### config.mk
export PLATFORM = ihp-sg13g2
export DESIGN_NAME = symbol_strobe_packetizer
export DESIGN_NICKNAME = d
export VERILOG_FILES = /design/src/rtl/symbol_strobe_packetizer.sv
export SDC_FILE = /design/constraint.sdc
export NUM_CORES = 1
export LEC_CHECK = 0
export BUFFER_PORTS_ARGS = -buffer_cell sg13g2_buf_4
export CAP_MARGIN = 30
export CORE_ASPECT_RATIO = 1.75
export CORE_MARGIN = 20
export CORE_UTILIZATION = 45
export CTS_CLUSTER_DIAMETER = 150
export DETAILED_ROUTE_END_ITERATION = 12
export GPL_TIMING_DRIVEN = 0
export PLACE_DENSITY_LB_ADDON = 0.15
export SETUP_SLACK_MARGIN = 0.05
export SYNTH_ARGS = -nofsm -noshare
export SYNTH_HDL_FRONTEND = slang
export SYNTH_SLANG_ARGS = --single-unit
export TNS_END_PERCENT = 1
### constraint.sdc
create_clock -name ce_clk -period 5.3 [get_ports ce_clk]
set_clock_uncertainty 0.2 [all_clocks]
set_input_delay 1.06 -clock ce_clk [delete_from_list [all_inputs] [get_ports ce_clk]]
set_output_delay 1.06 -clock ce_clk [all_outputs]
set_load 0.02 [all_outputs]
### src/rtl/symbol_strobe_packetizer.sv
// Purpose: keeps one input sample per symbol (strobe mode) or one in n (fixed mode) and frames the kept samples into packets.
// Latency: a selected beat appears on the output one cycle after it is accepted, data unmodified.
// Backpressure: one output register; i_tready = ~o_tvalid | o_tready, output held while stalled.
module symbol_strobe_packetizer #(
    parameter int WIDTH = 32,
    parameter int N_W   = 16,
    parameter int LEN_W = 12
) (
    input  logic             ce_clk,
    input  logic             ce_rst,
    input  logic             clear,
    input  logic             mode,
    input  logic [N_W-1:0]   n,
    input  logic [LEN_W-1:0] pkt_len,
    input  logic             sym_stb,
    input  logic [WIDTH-1:0] i_tdata,
    input  logic             i_tlast,
    input  logic             i_tvalid,
    output logic             i_tready,
    output logic [WIDTH-1:0] o_tdata,
    output logic             o_tlast,
    output logic             o_tvalid,
    input  logic             o_tready,
    output logic [15:0]      drop_cnt
);

    logic             pending;
    logic             last_pending;
    logic             mode_q;
    logic [N_W-1:0]   phase;
    logic [LEN_W-1:0] pkt_cnt;

    logic             accept;
    logic             mode_chg;
    logic             stb;
    logic             pending_eff;
    logic [N_W-1:0]   phase_eff;
    logic [N_W-1:0]   n_last;
    logic [LEN_W-1:0] len_last;
    logic             sel;
    logic             tlast_sel;

    // The output register frees up either when empty or when it is being drained this cycle.
    assign i_tready = ~o_tvalid | o_tready;
    assign accept   = i_tvalid & i_tready;

    // Selection and framing decisions for the beat presented this cycle.
    always_comb begin
        mode_chg    = mode ^ mode_q;
        stb         = sym_stb & ~mode;
        // A mode switch behaves as if phase and pending were already zero this cycle.
        pending_eff = pending & ~mode_chg & ~mode;
        phase_eff   = mode_chg ? '0 : phase;
        // max(n,1)-1 and max(pkt_len,1)-1, so a zero setting means "every beat".
        n_last      = (n == '0) ? '0 : n - N_W'(1);
        len_last    = (pkt_len == '0) ? '0 : pkt_len - LEN_W'(1);
        sel         = accept & (mode ? (phase_eff >= n_last) : (stb | pending_eff));
        // >= so that shrinking pkt_len mid-packet closes the packet at once.
        tlast_sel   = i_tlast | last_pending | (pkt_cnt >= len_last);
    end

    // Symbol tracking: strobe pending flag, lost-strobe counter and fixed-mode phase.
    always_ff @(posedge ce_clk or posedge ce_rst) begin
        if (ce_rst) begin
            pending  <= 1'b0;
            drop_cnt <= '0;
            phase    <= '0;
            mode_q   <= 1'b0;
        end else if (clear) begin
            pending  <= 1'b0;
            drop_cnt <= '0;
            phase    <= '0;
            mode_q   <= mode;
        end else begin
            mode_q <= mode;
            if (mode) begin
                pending <= 1'b0;
            end else if (sel) begin
                // An older strobe was consumed; a coincident new one waits for the next beat.
                pending <= pending_eff & stb;
            end else begin
                pending <= pending_eff | stb;
            end
            // A second strobe arriving before any beat could be taken is lost.
            if (stb && pending_eff && !accept && drop_cnt != 16'hFFFF) begin
                drop_cnt <= drop_cnt + 16'd1;
            end
            if (!mode) begin
                phase <= '0;
            end else if (accept) begin
                phase <= sel ? '0 : phase_eff + N_W'(1);
            end else begin
                phase <= phase_eff;
            end
        end
    end

    // Packet framing: output sample counter and carried-over input tlast.
    always_ff @(posedge ce_clk or posedge ce_rst) begin
        if (ce_rst) begin
            last_pending <= 1'b0;
            pkt_cnt      <= '0;
        end else if (clear) begin
            last_pending <= 1'b0;
            pkt_cnt      <= '0;
        end else begin
            if (sel) begin
                last_pending <= 1'b0;
                pkt_cnt      <= tlast_sel ? '0 : pkt_cnt + LEN_W'(1);
            end else if (accept && i_tlast) begin
                last_pending <= 1'b1;
            end
        end
    end

    // Output register: loads selected beats, empties when drained with nothing new selected.
    always_ff @(posedge ce_clk or posedge ce_rst) begin
        if (ce_rst) begin
            o_tvalid <= 1'b0;
            o_tlast  <= 1'b0;
            o_tdata  <= '0;
        end else if (clear) begin
            o_tvalid <= 1'b0;
            o_tlast  <= 1'b0;
            o_tdata  <= '0;
        end else if (accept) begin
            o_tvalid <= sel;
            if (sel) begin
                o_tdata <= i_tdata;
                o_tlast <= tlast_sel;
            end
        end else if (o_tready) begin
            o_tvalid <= 1'b0;
        end
    end

endmodule

Yosys cells after proc, flatten, opt, wreduce, memory -nomap -nowiden
Cells that the tools add are included.
- bits in registers: 81
- output and inout port bits: 51
- logic and storage cells: 72
- add/subtract/negate cells: 5
- $lt $le $gt $ge: 2
- equal/unequal tests: 1
- multiplexer cells: 28
- bitwise logic cells: 14
- reductions and logical operators: 13
- operator list (cell ; number):
    $mux W16 ; 8
    $mux W32 ; 3
    $mux W12 ; 4
    $add A16 B1 Y16 const B ; 2
    $ge A16 B16 Y1 ; 1
    $logic_not A16 Y1 ; 1
    $ne A16 B16 Y1 const B ; 1
    $sub A16 B1 Y16 const B ; 1
    $mux W1 ; 13
    $add A12 B1 Y12 const B ; 1
    $ge A12 B12 Y1 ; 1
    $logic_not A12 Y1 ; 1
    $sub A12 B1 Y12 const B ; 1
    $and A1 B1 Y1 ; 6
    $reduce_bool A2 Y1 ; 3
    $reduce_bool A3 Y1 ; 2
    $logic_and A1 B1 Y1 ; 4
    $or A1 B1 Y1 ; 4
    $not A1 Y1 ; 3
    $reduce_and A2 Y1 ; 1
    $logic_not A1 Y1 ; 1
    $xor A1 B1 Y1 ; 1

Depth between registers and ports, before layout
Gate-level depths: netlist of the first run.
- depth in word-level cells: 11
- depth in mapped cells: 14
- mapped depth without buffers: 9

Worst setup path after synthesis of the first run
OpenSTA, ideal clock, no wires.
- path type: input to register
- start: in n[6]
- end: reg phase[2]
- setup time: 121 ps
- arrival: 2799 ps
- data required time: 4979 ps
- path slack: 2181 ps
- cell stages on the path: 13
- buffers on the path: 4
- cells stage by stage: buf_1 -> or4_1 -> buf_1 -> or4_1 -> nor2_1 -> mux2_1 -> a21o_1 -> and4_1 -> a221oi_1 -> buf_2 -> nand4_1 -> buf_4 -> nor2_2
- longest elaborated chain between the ends: 9
- elaborated cells on any way between the ends: 10
- ends and longest elaborated chain (item ; RTL line ; source):
    from (decl) ; 13 ; input logic [N_W-1:0] n,
    $sub A16 B1 Y16 / $logic_not A16 Y1 (equally long branches) ; 55 ; n_last = (n == '0) ? '0 : n - N_W'(1);
    $mux W16 * ; 55 ;
    $ge A16 B16 Y1 * ; 57 ; sel = accept & (mode ? (phase_eff >= n_last) : (stb | pending_eff));
    $mux W1 * ; 57 ;
    $and A1 B1 Y1 * ; 57 ;
    $mux W16 * ; 91 ; phase <= sel ? '0 : phase_eff + N_W'(1);
    $mux W16 * ; 90 ; end else if (accept) begin
    $mux W16 * ; 88 ; if (!mode) begin
    $mux W16 * ; 69 ; end else if (clear) begin
    to (signal assigned) ; 91 ;
    to (signal assigned) ; 93 ; phase <= phase_eff;
    to (decl) ; 30 ; logic [N_W-1:0] phase;
Every way passes the cells marked *; elsewhere a longest branch is shown, timed or not.
A chain may end at the register's enable or synchronous reset.

Worst setup path after layout of the first run
- start: in n[5]
- end: reg pkt_cnt[0]
- longest elaborated chain between the ends: 6
- elaborated cells on any way between the ends: 7
- ends and longest elaborated chain (item ; RTL line ; source):
    $sub A16 B1 Y16 / $logic_not A16 Y1 (equally long branches) ; 55 ;
    $mux W16 * ; 55 ;
    $ge A16 B16 Y1 * ; 57 ;
    $mux W1 * ; 57 ;
    $and A1 B1 Y1 * ; 57 ;
    $reduce_bool A2 Y1 (no source line) * ; -- ;
    to (signal assigned) ; 109 ; pkt_cnt <= tlast_sel ? '0 : pkt_cnt + LEN_W'(1);
    to (decl) ; 31 ; logic [LEN_W-1:0] pkt_cnt;
Marked as above.

==> flow_metrics.tcl, run 1 <==
set metrics [dict create \
    grt_max_degree 17 \
    cts_max_level 4 \
    fin_ws_ps 1670 \
    maxSlewViolCount 0 \
    clk_latency_ps 300 \
    cts_buffers 17 \
    setup.worst_path.class "in -> reg" \
    grt_pass1_vias 5297 \
    cp.arrival_ps 3590 \
    yosysTopAreaCellShare 0.413 \
    cap_violations 0 \
    setup_viol 0 \
    dieArea_sq_um 35100 \
    core_area_sq_um 20800 \
    worst_pin_slew_ps 380 \
    timing.hold.ws_ps 95.4 \
    area_growth_pct 28.6 \
    synthFlopType "dfrbpq_1" \
    via_count 5408 \
    syn_inst 685 \
    finalWeightedCongestion 0.564 \
    cts_tree "built" \
    powerDensity_nw_per_um2 136 \
    final_nets 926 \
    die_h_microns 233 \
    grt.total_usage 0.0885 \
    io_pins 119 \
    chipWidth_microns 151 \
    synthesis.nets 753 \
    netlist_top_cells_area "dfrbpq_1, nand2_1, a21oi_1" \
    violations "max-fanout violations" \
    cp_data_required_time_ps 5260 \
    drc 0 \
    ys_types 30 \
    yosysTopAreaCell "dfrbpq_1" \
    endpoint_kind "flop" \
    place_hpwl_microns 18200 \
    path_delay_family "buffers and inverters" \
    dr.pass1.iters 4 \
    path_common_cell "buf_1" \
    rows 50 \
    syn_area_sq_um 9620 \
    worstPathCellList "buf_2 -> buf_1 -> or4_1 -> buf_1 -> or4_1 -> nor2_1 -> mux2_1 -> a21o_1 -> and4_1 -> a221oi_1 -> buf_2 -> buf_4 -> buf_1 -> buf_2 -> buf_1 -> nand3_1 -> o21ai_1" \
    cpPeakStageDelay_ps 260 \
    drt_iter0_drc 316 \
    grt_overflow 0 \
    min_period_ps 3630 \
    cts_setup_buffers 0 \
    hold_class "reg -> reg" \
    fmax_ghz 0.276 \
    cts-root-buf "buf_8" \
    ctsHoldBuffers 0 \
    crit_slowest_cell "or4_1" \
    wl_per_cell_microns 25.9 \
    hold_viol 0 \
    startpoint_type "primary input" \
    final_core_util 0.596 \
    peakVddDrop_v 0.00254 \
    ys_seq_area_frac 0.413 \
    drtAntennaViolNets 0 \
    grt_first_pass_wirelength_microns 35400 \
    start_util 0.463 \
    p_leak_nw 599 \
    dp_slack_ps 1390 \
    drive_above_1_share 0.178 \
    timing.final.crit_share 0.685 \
    antenna_found_initial 0 \
    ys_ff_latch 81 \
    tapCellCount 0 \
    n_antenna_cell 0 \
    clk_pin_slew_worst_paths_ps 30 \
    slew_headroom 0.848 \
    clk_path_buf_depth 2 \
    cp_max_fo 8 \
    yosysMostFrequentCell "dfrbpq_1" \
    syn_avg_cell_area_sq_um 14.0 \
    place.port_buffers 111 \
    cts_resized 0 \
    rsz0062_at_grt "no" \
    clock_sinks 81 \
    synth_warnings 1 \
    yosys-top-cells-count "dfrbpq_1, nand2_1, nor2_1" \
    critPathBufInv 8 \
    drv_fanout 1 \
    tns_ps 0 \
    drt_wl_total_microns 22600 \
    via_per_inst 6.21 \
    outcome "finished, violations left" \
]
==> registers in the layout, indices dropped and copies added (netlist names) <==
signal,count
o_tdata,32
o_tlast,1
o_tvalid,1
pending,1
mode_q,1
last_pending,1
drop_cnt,16
phase,16
pkt_cnt,12
==> cell usage in the layout, fill, tap and decap left out, drive strengths merged, types with 19 or more instances in the layout <==
cell type / instances
dfrbpq: 81
buf: 221
nand3: 26
nor2: 70
nand2: 77
a21oi: 54
o21ai: 54
inv: 46
a22oi: 27
nand2b: 47
xnor2: 19
==> final timing paths <==
check | endpoint | start | slack, ps | cells past startpoint
worst max-delay path | pkt_cnt[0] | n[5] | 1670 | 17
worst min-delay path | o_tdata[24] | o_tdata[24] | 100 | 2
worst max register to register | pkt_cnt[0] | mode_q | 2390 | 17
worst min register to register | o_tdata[24] | o_tdata[24] | 100 | 2
max in group asynchronous | o_tdata[14] | ce_rst | 3200 | 6
min in group asynchronous | phase[15] | ce_rst | 970 | 3
==> routing by layer <==
| layer | track usage | vias up | wire (microns) |
|---|---|---|---|
| Metal3 | 0.126 | 172 | 9090 |
| Metal1 | - | 2769 | - |
| Metal4 | 0.00141 | 0 | 926 |
| Metal2 | 0.238 | 2467 | 12600 |
| Metal5 | 0 | - | 0 |
==> report_power, final <==
group / internal (mW) / switching (mW)
Clock: 0.460 / 0.209
Sequential: 0.848 / 0.00640
Combinational: 0.0704 / 0.0866
==> kinds of logic (layout without fill, tap and decap cells) <==
kind of cell    Yosys count  in the layout  synth area share
mux                       3              3           0.00566
buf+inv                  81            267            0.0590
simple gates            334            334             0.315
xor+xnor                 36             36            0.0543
flops                    81             81             0.413
compound gates          150            150             0.153
==> worst min-delay path: cells and delay by family, from the launching register on <==
family,cells,cell delay [ps]
DFF,1,180
AOI/OAI and AO/OA,1,50
and+or+nand+nor,1,40
==> layout make-up <==
class,count,area (sq um)
Buffer,50,399
Clock buffer,17,749
Clock inverter,15,81.6
Fill cell,1152,8400
Inverter,31,169
Multi-Input combinational cell,523,5080
Sequential cell,81,3970
Timing Repair Buffer,154,1920
==> metrics by stage <==
step           power, mW  area [sq um]  std cells
6_report            1.68         12400        871
5_1_grt             1.73         12400        871
4_1_cts             1.69         12400        871
3_5_place_dp        1.02         11500        839
3_3_place_gp        1.01         11200        796
2_1_floorplan      0.944          9620        685
Note: power is estimated with default switching activity, not from simulation.
==> run 2: changes to the inputs <==
--- a/config.mk
+++ b/config.mk
@@ -5,6 +5,7 @@
 export SDC_FILE = /design/constraint.sdc
 export NUM_CORES = 1
 export LEC_CHECK = 0
+export ABC_AREA = 1
 export BUFFER_PORTS_ARGS = -buffer_cell sg13g2_buf_4
 export CAP_MARGIN = 30
 export CORE_ASPECT_RATIO = 1.75
==> constraint.sdc (replaced) <==
create_clock -name ce_clk -period 2.9 [get_ports ce_clk]
set_clock_uncertainty 0.2 [all_clocks]
set_input_delay 0.58 -clock ce_clk [delete_from_list [all_inputs] [get_ports ce_clk]]
set_output_delay 0.58 -clock ce_clk [all_outputs]
set_load 0.02 [all_outputs]
==> run 2 against run 1 <==
Against the previous run: the run still ends with max-fanout violations unresolved; worst setup slack worse by 1500 ps; synthesized cell count is 9.2% lower; critical path type unchanged; die area is 8.0% lower; combinational power is 66% higher; via count is 13% lower; critical path depth is 14 higher; wire length is 8.7% lower; clock-buffer cell count stayed put; sequential share of layout area is 0.76 points higher.
==> flow_metrics.tcl, run 2 <==
set metrics [dict create \
    core_area_sq_um 18500 \
    cts-root-buf "buf_8" \
    final_nets 892 \
    min_period_ps 2760 \
    cap_violations 0 \
    violations "max-fanout violations" \
    rrSetupSlack_ps 330 \
    finalWeightedCongestion 0.568 \
    drive_above_1_share 0.237 \
    final_common_cell "nand2_1" \
    syn_avg_cell_area_sq_um 13.9 \
    yosysTopAreaCellShare 0.459 \
    ys_types 27 \
    worst_pin_slew_ps 249 \
    dpl_cell_area_sq_um 10600 \
    syn_inst 622 \
    dr.pass1.iters 4 \
    p_leak_nw 486 \
    dieArea_sq_um 32300 \
    hold_class "reg -> reg" \
    layout_common_cells "nand2_1, buf_4, dfrbpq_1" \
    via_per_inst 5.61 \
    rows 47 \
    powerDensity_nw_per_um2 250 \
    timing.final.crit_share 0.951 \
    synthFlopType "dfrbpq_1" \
    clk_pin_slew_worst_paths_ps 30 \
    tns_ps 0 \
    fin_area_sq_um 12100 \
    via_count 4692 \
    grt_pass1_vias 4695 \
    top_register "o_tdata" \
    grt_overflow 0 \
    placed_cells 781 \
    crit_slowest_cell "nand4_1" \
    path_common_cell "nand2_1" \
    clk_path_buf_depth 2 \
    outcome "finished, violations left" \
    cts_buffers 17 \
    syn_area_sq_um 8640 \
    slew_headroom 0.901 \
    chipWidth_microns 145 \
    path_delay_family "simple AND/OR/NAND/NOR gates" \
    start_util 0.467 \
    yosys-top-cells-count "nand2_1, dfrbpq_1, nor2_1" \
    cpPeakStageDelay_ps 190 \
    ys_seq_area_frac 0.459 \
    topRoutingLayerUsed "Metal4" \
    wl_metal4_microns 638 \
    cts_max_level 4 \
    post_layout_nonfiller_instances 837 \
    hold_viol 0 \
    critPathBufInv 9 \
    area_growth_pct 39.9 \
    place.port_buffers 117 \
    drv_fanout 1 \
    drt-metal2-wl_microns 11800 \
    wl_per_cell_microns 24.6 \
    grt_max_degree 17 \
    netlist_top_cells_area "dfrbpq_1, nand2_1, nor2_1" \
    drt_wl_total_microns 20600 \
    grt.total_usage 0.0877 \
    drt_iter0_drc 191 \
    dp_slack_ps -969 \
    place_hpwl_microns 16600 \
    nFillCells 989 \
    cts_tree "built" \
    design_power_total_mw 3.02 \
    clk_latency_ps 300 \
    largest_register_ffs 32 \
    die_h_microns 223 \
    ctsHoldBuffers 0 \
    final_core_util 0.653 \
    synthesis.nets 690 \
    setup.worst_path.class "in -> reg" \
    grt_first_pass_wirelength_microns 31800 \
    setup_viol 0 \
    io_pins 119 \
    fin_ws_ps 143 \
    cp.arrival_ps 2730 \
    peakVddDrop_v 0.00510 \
    n_antenna_cell 0 \
    startpoint_type "primary input" \
    timing.hold.ws_ps 92.3 \
    rsz0062_at_grt "yes" \
    metal3_length_microns 8210 \
    maxSlewViolCount 0 \
    yosysTopAreaCell "dfrbpq_1" \
    drtAntennaViolNets 0 \
    cp_max_fo 8 \
    cp_data_required_time_ps 2880 \
    top_regs "o_tdata: 32 flops, drop_cnt: 16 flops, phase: 16 flops" \
    synth_warnings 1 \
    fmax_ghz 0.363 \
    clock_sinks 81 \
    tapCellCount 0 \
    ys_ff_latch 81 \
    yosysMostFrequentCell "nand2_1" \
    endpoint_kind "flop" \
    drc 0 \
    antenna_found_initial 0 \
]
[run 2: cell types whose count changed after synthesis, moves of 22 or more]
| cell | before | now |
|---|---|---|
| a21oi_1 | 54 | 12 |
| inv_1 | 31 | 63 |
| nand2_1 | 77 | 134 |
| nand2b_1 | 47 | 7 |
| nand3_1 | 26 | 55 |
| nand4_1 | 9 | 38 |
| nor3_1 | 14 | 36 |
| o21ai_1 | 54 | 14 |
[run 2: worst min-delay path: cells and delay by family, from the launching register on]
kind,cells,cell delay (ps)
DFF,1,180
and+or+nand+nor,2,80
[run 2: final timing paths]
check / from / endpoint / depth (start not counted)
setup / recovery: n[2] / o_tdata[9] / 31
hold / removal: o_tdata[11] / o_tdata[11] / 2
setup reg to reg: mode_q / o_tdata[4] / 34
hold reg to reg: o_tdata[11] / o_tdata[11] / 2
max in group asynchronous: ce_rst / phase[14] / 6
min in group asynchronous: ce_rst / o_tvalid / 4
[run 2: what timing repair did]
action	CTS	global route
setup buffers	10	14
endpoints found under the setup margin	63	63
pin swaps	9	15
resized for setup	19	37
[run 2: routing by layer]
metal,track usage,vias up
Metal5,0,-
Metal1,-,2534
Metal3,0.122,78
Metal2,0.238,2080
Metal4,0.00494,0
[run 2: kinds of logic (layout without fill, tap and decap cells)]
logic type	count (synthesis)	after routing	synth area share
buf+inv	93	308	0.0815
simple gates	393	393	0.387
compound gates	36	36	0.0403
xor+xnor	19	19	0.0319
flops	81	81	0.459
[run 2: report_power, final]
part	internal (mW)	switching, mW
Clock	0.840	0.379
Combinational	0.134	0.126
Sequential	1.54	0.00779
Total	2.51	0.513
[run 2: layout make-up]
cell class                 instances  area [sq um]  share of cell area
inverter                          66           368              0.0305
multi-input combinational        448          4010               0.332
timing repair buffer             183          2550               0.211
sequential                        81          3970               0.328
clock buffer                      17           749              0.0620
clock inverter                    15          81.6             0.00675
buffer                            27           361              0.0299
